==> src/rtl/fb_read_arbiter.sv <==
// Two-requester arbiter for the frame buffer read port: display (A) has priority, NN reader (B)
// gets a starvation override; a tag pipeline routes each returning word back to its issuer.
module fb_read_arbiter #(
  parameter int RD_LAT       = 2,
  parameter int FB_DEPTH     = 76800,
  parameter int STARVE_LIMIT = 15
) (
  input  logic        clk,
  input  logic        rst_n,
  input  logic        a_req,
  input  logic [16:0] a_addr,
  output logic        a_gnt,
  output logic        a_rvalid,
  output logic [15:0] a_rdata,
  input  logic        b_req,
  input  logic [16:0] b_addr,
  output logic        b_gnt,
  output logic        b_rvalid,
  output logic [15:0] b_rdata,
  output logic [16:0] fb_rdaddress,
  input  logic [15:0] fb_q,
  input  logic        err_clr,
  output logic        err_oor,
  output logic        busy
);

  localparam int NSTG = RD_LAT + 1;

  logic [NSTG-1:0] tag_vld;
  logic [NSTG-1:0] tag_id;
  logic [NSTG-1:0] tag_oor;
  logic [3:0]      starve_cnt;

  logic        b_win;
  logic [16:0] win_addr;
  logic        win_oor;
  logic        hazard;
  logic        acc;
  logic        out_vld;
  logic        out_id;
  logic        out_oor;

  assign busy = |tag_vld;

  always_comb begin
    b_win    = b_req && (!a_req || (starve_cnt == 4'(STARVE_LIMIT)));
    win_addr = b_win ? b_addr : a_addr;
    win_oor  = win_addr >= 17'(FB_DEPTH);
    // The RAM output mux follows the live bank bit, so a bank switch must wait for a drained pipe.
    hazard   = busy && !win_oor && (win_addr[16] != fb_rdaddress[16]);
    a_gnt    = rst_n && a_req && !b_win && !hazard;
    b_gnt    = rst_n && b_win && !hazard;
    acc      = a_gnt || b_gnt;
  end

  always_ff @(posedge clk or negedge rst_n) begin
    if (!rst_n) begin
      tag_vld <= '0;
      tag_id  <= '0;
      tag_oor <= '0;
    end else begin
      tag_vld <= {tag_vld[NSTG-2:0], acc};
      tag_id  <= {tag_id[NSTG-2:0], b_gnt};
      tag_oor <= {tag_oor[NSTG-2:0], acc && win_oor};
    end
  end

  always_ff @(posedge clk or negedge rst_n) begin
    if (!rst_n) begin
      fb_rdaddress <= '0;
    end else if (acc && !win_oor) begin
      fb_rdaddress <= win_addr;
    end
  end

  always_ff @(posedge clk or negedge rst_n) begin
    if (!rst_n) begin
      starve_cnt <= '0;
    end else if (!b_req || b_gnt) begin
      starve_cnt <= '0;
    end else if (starve_cnt != 4'(STARVE_LIMIT)) begin
      starve_cnt <= starve_cnt + 4'd1;
    end
  end

  always_ff @(posedge clk or negedge rst_n) begin
    if (!rst_n) begin
      err_oor <= 1'b0;
    end else if (acc && win_oor) begin
      err_oor <= 1'b1;
    end else if (err_clr) begin
      err_oor <= 1'b0;
    end
  end

  always_comb begin
    out_vld  = tag_vld[NSTG-1];
    out_id   = tag_id[NSTG-1];
    out_oor  = tag_oor[NSTG-1];
    a_rvalid = out_vld && !out_id;
    b_rvalid = out_vld && out_id;
    a_rdata  = (a_rvalid && !out_oor) ? fb_q : 16'h0000;
    b_rdata  = (b_rvalid && !out_oor) ? fb_q : 16'h0000;
  end

endmodule

==> config.mk <==
export PLATFORM = asap7
export DESIGN_NAME = fb_read_arbiter
export DESIGN_NICKNAME = d
export VERILOG_FILES = /design/src/rtl/fb_read_arbiter.sv
export SDC_FILE = /design/constraint.sdc
export NUM_CORES = 1
export LEC_CHECK = 0
export ABC_CLOCK_PERIOD_IN_PS = 351
export BUFFER_PORTS_ARGS = -buffer_cell BUFx2_ASAP7_75t_R
export CORE_MARGIN = 3
export CORE_UTILIZATION = 49
export CORNER = TC
export CTS_BUF_LIST = BUFx2_ASAP7_75t_R BUFx4_ASAP7_75t_R BUFx8_ASAP7_75t_R
export DETAILED_ROUTE_END_ITERATION = 10
export MAX_ROUTING_LAYER = M5
export PLACE_DENSITY = 0.92
export SLEW_MARGIN = 20
export SYNTH_ARGS = -nofsm -noshare
export SYNTH_HDL_FRONTEND = slang
export SYNTH_SLANG_ARGS = --single-unit
==> constraint.sdc <==
# times in ps, capacitances in fF
create_clock -name clk -period 351 [get_ports clk]
set_input_delay 17.55 -clock clk [delete_from_list [all_inputs] [get_ports clk]]
set_output_delay 17.55 -clock clk [all_outputs]
set_load 2 [all_outputs]
==> results.yml, run 1 <==
status:
  status: "finished, violations left"
  violations: "setup timing"
sta:
  final.setup.worst_slack_ps: -5.698
  finalCritPeriodShare: 1.016
  hold_viol_final: 0
  fin_hold_ws_ps: 1.328
  worst_pin_slew_ps: 102.4
  finalMaxSlewViolations: 0
  final.setup_skew_ps: 4.515
  layout_min_cycle_time_ps: 356.7
  slew_headroom: 0.6799
  finalSetupTns_ps: -5.698
  fmax_ghz: 2.804
  rsz0062_at_grt: "yes"
  setup_violations: 1
power_and_ir_drop:
  worst_ir_drop_vdd_mv: 2.173
  p_leak_uw: 0.03523
  power_density_mw_per_mm2: 9777
  p_total_uw: 416.9
clock_network:
  root_buffer: "BUFx2"
  cts_tree: "done"
  cts_max_level: 2
  clock_latency_ps: 50
  clk_pin_slew_ps: 30
  cts.sink_count: 31
  cts_made_buffers: 5
  cts.path.max_buffers: 2
grt:
  grt_pass1_vias: 2371
  grt_pass1_wl_um: 1342
  grt_max_degree: 34
  grt_overflow_total: 0
  track_usage: 0.07650
logic_synthesis:
  synth.distinct_cells: 25
  synthArstFlopShare: 1.000
  syn_inst: 220
  synth-seq-cells: 31
  yosysWarningCount: 1
  synthesis.area_um2: 28.64
  ys_seq_area_frac: 0.4104
  avgSynthCellArea_um2: 0.1302
  ys_dominant_reg_cell: "DFFASRHQNx1"
place:
  detailedPlace.worstSlack_ps: 9.985
  hpwl_um: 798.2
  gp_congestion: 0.5756
  placed_area_um2: 39.54
  numPortBuffers: 109
drt:
  wl_m2_um: 305
  ant_nets: 0
  vias: 2581
  dr_wl_m4_um: 136
  drtIter0Drc: 25
  drc: 0
  top_layer: "M5"
  wl_per_cell_um: 2.098
  dr_wl_m3_um: 419
  drt_first_pass_iters: 3
  vias_per_cell: 5.761
  routed_wl_um: 940
setup_path:
  arrival_ps: 339
  cp-end-kind: "output port"
  cp_max_fo: 5
  cpMaxStageDelayCell: "DFFASRHQNx1"
  startpoint_type: "register"
  crit_chain: "OR4x1 -> AOI21x1 -> AND3x1 -> OA31x2 -> OR2x6 -> AND4x2 -> BUFx6f"
  cpPeakStageDelay_ps: 66
  setup.worst_path.class: "reg2out"
  worstPathRequired_ps: 333
flow_run:
  drv_cap: 0
die:
  die_area_um2: 186.2
  core_um2: 55.51
  dieHeight_um: 13.64
  initial_utilization: 0.5159
  num_io_pins: 110
  num_rows: 27
  die_w_um: 13.64
final_layout:
  antenna_cells: 0
  design_area_um2: 42.65
  fill_cells: 277
  area_growth_pct: 48.93
  nets: 448
  final_layout_size_suffix_gt1_frac: 0.6015
hold_path:
  holdCritPathClass: "in2reg"
-- per-layer routing --
| layer | global-route usage | vias up |
|---|---|---|
| M1 | - | 1021 |
| M2 | 0.1098 | 1283 |
| M3 | 0.1122 | 207 |
| M4 | 0.04156 | 70 |
| M5 | 0.02530 | 0 |
| M6 | - | 0 |
| M7 | - | - |
-- what timing repair did --
item / 4_1_cts / 5_1_grt
hold buffers: 12 / 9
hold endpoints to repair: 42 / 6
setup buffers: 4 / 2
pin swaps: 4 / 3
endpoints found under the setup margin: 2 / 9
resized for setup: 4 / 1
-- critical path: cells and delay by family (launching register included) --
kind / cells / cell delay, ps
AND/OR/NAND/NOR: 4 / 144
flip-flops: 1 / 66
AO/OA/AOI/OAI: 2 / 58
buffers and inverters: 1 / 18
-- flip-flops by register name (all words and copies together), names as in the netlist --
signal / count
err_oor: 1
starve_cnt: 4
fb_rdaddress: 17
tag_vld: 3
tag_oor: 3
tag_id: 3
-- final timing paths --
path	cells past startpoint	from	slack (ps)	end
worst max-delay path	7	starve_cnt[1]	-6	a_gnt
worst min-delay path	4	b_addr[2]	1	fb_rdaddress[2]
worst max register to register	8	starve_cnt[1]	20	fb_rdaddress[1]
worst min register to register	1	tag_id[0]	43	tag_id[1]
max in group asynchronous	3	rst_n	312	fb_rdaddress[11]
min in group asynchronous	3	rst_n	5	starve_cnt[2]
-- layout by cell type, fill, tap and decap left out, drive strengths merged --
master / n
AND2: 45
OR4: 2
NAND2: 1
AO21: 13
OA21: 18
AOI221: 2
OR2: 14
AOI21: 15
NOR2: 4
BUF: 154
OA31: 1
AO211: 1
AND3: 4
OAI21: 11
TIEHI: 31
DFFASRHQN: 31
AND4: 1
AOI211: 1
INV: 34
OR3: 8
OA211: 2
NAND3: 1
-- power by group --
group / internal [µW] / leakage, µW / switching (µW)
sequential: 132 / 0.00539 / 16.1
clock: 36.2 / 0.000887 / 34.7
combinational: 100 / 0.0289 / 98.1
-- cells by family after synthesis --
kind of cell / count (synthesis) / share of synthesized area
AO/OA/AOI/OAI: 64 / 0.2541
buffers and inverters: 44 / 0.08299
AND/OR/NAND/NOR: 80 / 0.2510
other: 1 / 0.001527
flip-flops: 31 / 0.4104
-- cells in the mapped netlist, drive strengths merged, types with 4 or more instances --
library cell  count  area share
OAI21            11       0.045
NOR2              4       0.014
AO21             13       0.040
AOI21            15       0.061
INV              34       0.052
OR2              14       0.043
OR3               8       0.024
AND3              4       0.012
BUF              10       0.031
DFFASRHQN        31        0.41
AND2             45        0.14
OA21             18       0.064
-- metrics by stage --
stage / util / std cells
after floorplan: - / 250
final: 0.7683 / 448
after CTS: 0.7526 / 438
after detailed placement: 0.7124 / 414
after global placement: 0.7124 / 414
after global routing: 0.7683 / 448
-- final cells by class --
type / instances / area (µm²) / area share
Tie cell: 31 / 1.356 / 0.03179
Multi-Input combinational cell: 144 / 14.61 / 0.3426
Clock buffer: 8 / 0.7873 / 0.01846
Inverter: 34 / 1.487 / 0.03487
Sequential cell: 31 / 11.75 / 0.2756
Tap cell: 54 / 1.575 / 0.03692
Timing Repair Buffer: 146 / 11.08 / 0.2598
(Power assumes the default switching activity.)
==> run 2, diff against run 1 <==
Settings changed: PLACE_DENSITY 0.92 to not set, PLACE_DENSITY_LB_ADDON set to 0.2.
==> results.yml, run 2 (synthesis results as in run 1) <==
die:
  dieHeight_um: 13.64
  num_rows: 27
  core_um2: 55.51
  die_area_um2: 186.2
  num_io_pins: 110
  die_w_um: 13.64
  initial_utilization: 0.5159
grt:
  grt_max_degree: 34
  grt_pass1_vias: 2523
  grt_pass1_wl_um: 1385
  grt_overflow_total: 0
  track_usage: 0.07725
sta:
  hold_viol_final: 0
  setup_violations: 1
  final.setup.worst_slack_ps: -3.225
  finalMaxSlewViolations: 0
  worst_pin_slew_ps: 99.89
  fmax_ghz: 2.823
  layout_min_cycle_time_ps: 354.2
  rsz0062_at_grt: "yes"
  final.setup_skew_ps: 6.182
  finalCritPeriodShare: 1.009
  slew_headroom: 0.6878
power_and_ir_drop:
  power_density_mw_per_mm2: 9528
  p_leak_uw: 0.03567
  p_total_uw: 410.9
  worst_ir_drop_vdd_mv: 2.677
drt:
  dr_wl_m3_um: 398
  ant_nets: 0
  drt_first_pass_iters: 3
  wl_per_cell_um: 2.057
  vias: 2632
  drtIter0Drc: 34
  dr_wl_m4_um: 147
  routed_wl_um: 938
  drc: 0
  vias_per_cell: 5.772
  wl_m2_um: 334
flow_run:
  drv_cap: 0
final_layout:
  fill_cells: 298
  reg.largest.list: "fb_rdaddress x17, starve_cnt x4"
  final_layout_size_suffix_gt1_frac: 0.6119
  area_growth_pct: 50.61
  final_cell_count_no_fill: 456
  top_register: "fb_rdaddress"
  nets: 456
  fin_util: 0.7770
  layout_common_cells: "BUFx2, AND2x2, INVx1"
  final_common_cell: "BUFx2"
  antenna_cells: 0
  largest_register_ffs: 17
  design_area_um2: 43.13
setup_path:
  r2r_cells: 9
  worstPathRequired_ps: 333
  setup.worst_path.class: "reg2out"
  crit_chain: "OR4x1 -> AO21x2 -> AOI21x1 -> OA31x2 -> OR2x6 -> AND4x2 -> BUFx6f"
  cp-end-kind: "output port"
  cpPeakStageDelay_ps: 66
  cp_max_fo: 5
  r2r_start: "starve_cnt[3]"
  cpMaxStageDelayCell: "DFFASRHQNx1"
  cp-startpoint: "starve_cnt[3]"
  startpoint_type: "register"
  r2r_slack_ps: 10
  arrival_ps: 337
  crit_end: "a_gnt"
  r2r-end: "fb_rdaddress[14]"
clock_network:
  cts_tree: "done"
  root_buffer: "BUFx2"
  cts_made_buffers: 5
  clock_latency_ps: 52
  clk_pin_slew_ps: 28
  cts.path.max_buffers: 2
  cts.sink_count: 31
  cts_max_level: 2
status:
  status: "finished, violations left"
  violations: "setup timing"
place:
  hpwl_um: 792.7
  gp_congestion: 0.5996
  placed_area_um2: 39.42
  numPortBuffers: 109
  placed_cells: 412
hold_path:
  holdCritPathClass: "in2reg"
## run 2: cell count changes in the layout (fill, tap and decap cells not counted), sizes merged
cell,before,now
BUF,154,160
INV,34,36
## run 2: metal layers
metal	share of wire	GRT usage	vias to the layer above
M1	-	-	1037
M2	0.36	0.1172	1353
M3	0.42	0.1145	191
M4	0.16	0.04091	51
M5	0.061	0.01760	0
M6	0	-	0
M7	0	-	-
## run 2: worst max-delay path, delay by kind of cell, from the launching register on
| kind | cells | cell delay (ps) |
|---|---|---|
| and+or+nand+nor | 3 | 114 |
| DFF | 1 | 66 |
| AOI/OAI and AO/OA | 3 | 88 |
| buffers and inverters | 1 | 18 |
## run 2: per-stage QoR
step | hold slack [ps] | setup TNS [ps] | setup slack (ps)
final | 2.925 | -3.225 | -3.225
after detailed placement | 44.15 | 0 | 1.370
after CTS | 0.2230 | -6.258 | -6.258
after floorplan | -3.613 | 0 | 9.090
after global placement | 43.62 | 0 | 13.92
after global routing | 0.4012 | -18.51 | -12.63
## run 2: cell type report
cell class                      instances  area (µm²)  share of cell area
Clock buffer                            6      0.5395             0.01251
Multi-Input combinational cell        144       14.57              0.3377
Clock inverter                          2      0.1312            0.003043
Tie cell                               31       1.356             0.03144
Timing Repair Buffer                  154       11.72              0.2718
Sequential cell                        31       11.75              0.2725
Inverter                               34       1.487             0.03448
Tap cell                               54       1.575             0.03651
## run 2: worst min-delay path by stage
stage	cells after the start	from	to
global placement	3	a_addr[2]	fb_rdaddress[2]
CTS	4	err_clr	err_oor
global route	4	b_addr[0]	fb_rdaddress[0]
finish	4	b_addr[0]	fb_rdaddress[0]
floorplan	0	rst_n	err_oor
detailed placement	3	a_addr[6]	fb_rdaddress[6]
## run 2: power breakdown
group	total [µW]	internal, µW	switching (µW)
Combinational	202	103	98.9
Clock	61.9	25.9	36.0
Sequential	147	132	15.5
Total	411	260	150
## run 2: what timing repair did
action / CTS / global route
hold buffers: 26 / 1
endpoints found under the setup margin: 9 / 10
pin swaps: 7 / 5
setup buffers: 9 / 0
hold endpoints to repair: 42 / 1
gates resized for setup: 4 / 2
==> run 3, diff against run 2 <==
Settings changed: CTS_CLUSTER_SIZE set to 20, REMOVE_ABC_BUFFERS set to 1.
==> results.yml, run 3 (synthesis results as in run 1) <==
place:
  placed_area_um2: 39.37
  hpwl_um: 774.5
  placed_cells: 412
  gp_congestion: 0.5602
  numPortBuffers: 109
die:
  num_rows: 27
  die_area_um2: 186.2
  initial_utilization: 0.5159
  core_um2: 55.51
  num_io_pins: 110
  die_w_um: 13.64
  dieHeight_um: 13.64
grt:
  grt_pass1_wl_um: 1349
  grt_max_degree: 34
  grt_overflow_total: 0
  grt_pass1_vias: 2464
  track_usage: 0.07617
final_layout:
  reg.largest.list: "fb_rdaddress x17, starve_cnt x4"
  final_cell_count_no_fill: 447
  nets: 447
  antenna_cells: 0
  fill_cells: 303
  design_area_um2: 42.25
  final_layout_size_suffix_gt1_frac: 0.6031
  top_register: "fb_rdaddress"
  largest_register_ffs: 17
  layout_common_cells: "BUFx2, AND2x2, INVx1"
  area_growth_pct: 47.56
  final_common_cell: "BUFx2"
clock_network:
  cts_max_level: 2
  clk_pin_slew_ps: 28
  cts.sink_count: 31
  cts_tree: "done"
  cts_made_buffers: 5
  cts.path.max_buffers: 2
  root_buffer: "BUFx2"
  clock_latency_ps: 49
hold_path:
  min_delay_path_depth: 4
  min_from: "a_addr[0]"
  hold_end: "fb_rdaddress[0]"
  holdCritPathClass: "in2reg"
setup_path:
  cp-end-kind: "output port"
  cpPeakStageDelay_ps: 65
  cp_max_fo: 4
  r2r-end: "fb_rdaddress[12]"
  cpMaxStageDelayCell: "DFFASRHQNx1"
  cp_top_family: "simple AND/OR/NAND/NOR gates"
  r2r_cells: 7
  arrival_ps: 335
  setup.worst_path.class: "reg2out"
  crit_buf_inv: 1
  worstPathRequired_ps: 333
  r2r_start: "starve_cnt[3]"
  r2r_slack_ps: 12
  startpoint_type: "register"
  crit_chain: "OR4x1 -> AO21x1 -> OA211x2 -> AOI21x1 -> OR2x6 -> AND4x2 -> BUFx6f"
sta:
  setup_violations: 1
  hold_viol_final: 0
  final.setup_skew_ps: 3.909
  fmax_ghz: 2.835
  rsz0062_at_grt: "yes"
  finalCritPeriodShare: 1.005
  final.setup.worst_slack_ps: -1.692
  finalMaxSlewViolations: 0
  slew_headroom: 0.6741
  layout_min_cycle_time_ps: 352.7
  worst_pin_slew_ps: 104.3
drt:
  vias_per_cell: 5.678
  ant_nets: 0
  wl_per_cell_um: 2.063
  vias: 2538
  drc: 0
  routed_wl_um: 922
  drtIter0Drc: 52
  drt_first_pass_iters: 2
status:
  violations: "setup timing"
  status: "finished, violations left"
power_and_ir_drop:
  p_leak_uw: 0.03463
  p_total_uw: 399.6
  power_density_mw_per_mm2: 9457
  worst_ir_drop_vdd_mv: 2.390
flow_run:
  drv_cap: 0
run 3: cell types whose count changed in the layout (fill, tap and decap cells not counted):
| cell | before | now |
|---|---|---|
| BUFx2 | 139 | 134 |
| BUFx4f | 1 | 0 |
| BUFx6f | 3 | 2 |
| BUFx8 | 1 | 0 |
| INVx3 | 1 | 0 |
run 3: where the power goes:
group / internal, µW / leakage, µW / switching, µW
clock network: 20.7 / 0.000529 / 33.4
logic: 100 / 0.0287 / 98.9
registers: 132 / 0.00539 / 14.5
run 3: worst min-delay path: stages:
cell and delay [ps]:
BUFx2 15, BUFx2 18, OAI21x1 12, AOI21x1 8
run 3: routing by layer:
| layer | track usage | up-vias | routed length (µm) |
|---|---|---|---|
| M6 | - | 0 | 0 |
| M4 | 0.02922 | 53 | 127 |
| M7 | - | - | 0 |
| M1 | - | 1019 | - |
| M3 | 0.1060 | 187 | 374 |
| M5 | 0.02860 | 0 | 86 |
| M2 | 0.1236 | 1279 | 335 |
run 3: per-stage QoR:
stage / hold WS [ps] / util / TNS (ps) / worst slack [ps]
floorplan: -3.613 / - / -989.8 / -44.37
global placement: 43.45 / 0.7092 / 0 / 29.21
detailed placement: 43.88 / 0.7092 / 0 / 23.75
CTS: 0.4887 / 0.7478 / -7.384 / -7.384
global route: -0.1154 / 0.7612 / -17.61 / -13.52
finish: 2.302 / 0.7612 / -1.692 / -1.692
run 3: timing repair:
action | in CTS | in global routing
pin swaps | 6 | 4
endpoints found under the setup margin | 2 | 5
resized for setup | 4 | 2
setup buffers | 6 | 1
hold endpoints to repair | 42 | 5
hold buffers | 12 | 8
run 3: layout make-up:
cell class | instances | area [µm²] | share of cell area
repair buffers | 145 | 10.95 | 0.2591
flip-flops and latches | 31 | 11.75 | 0.2781
clock inverters | 1 | 0.05832 | 0.001380
clock buffers | 7 | 0.5103 | 0.01208
well taps | 54 | 1.575 | 0.03727
multi-input cells | 144 | 14.57 | 0.3447
tie cells | 31 | 1.356 | 0.03209
inverters | 34 | 1.487 | 0.03520
run 3: how the worst max path moves through the flow:
stage,cells after the start,to,start
2_1_floorplan,6,fb_rdaddress[10],starve_cnt[1]
3_3_place_gp,7,a_gnt,starve_cnt[2]
3_5_place_dp,7,a_gnt,starve_cnt[2]
4_1_cts,7,a_gnt,starve_cnt[3]
5_1_grt,7,a_gnt,starve_cnt[3]
6_report,7,a_gnt,starve_cnt[3]
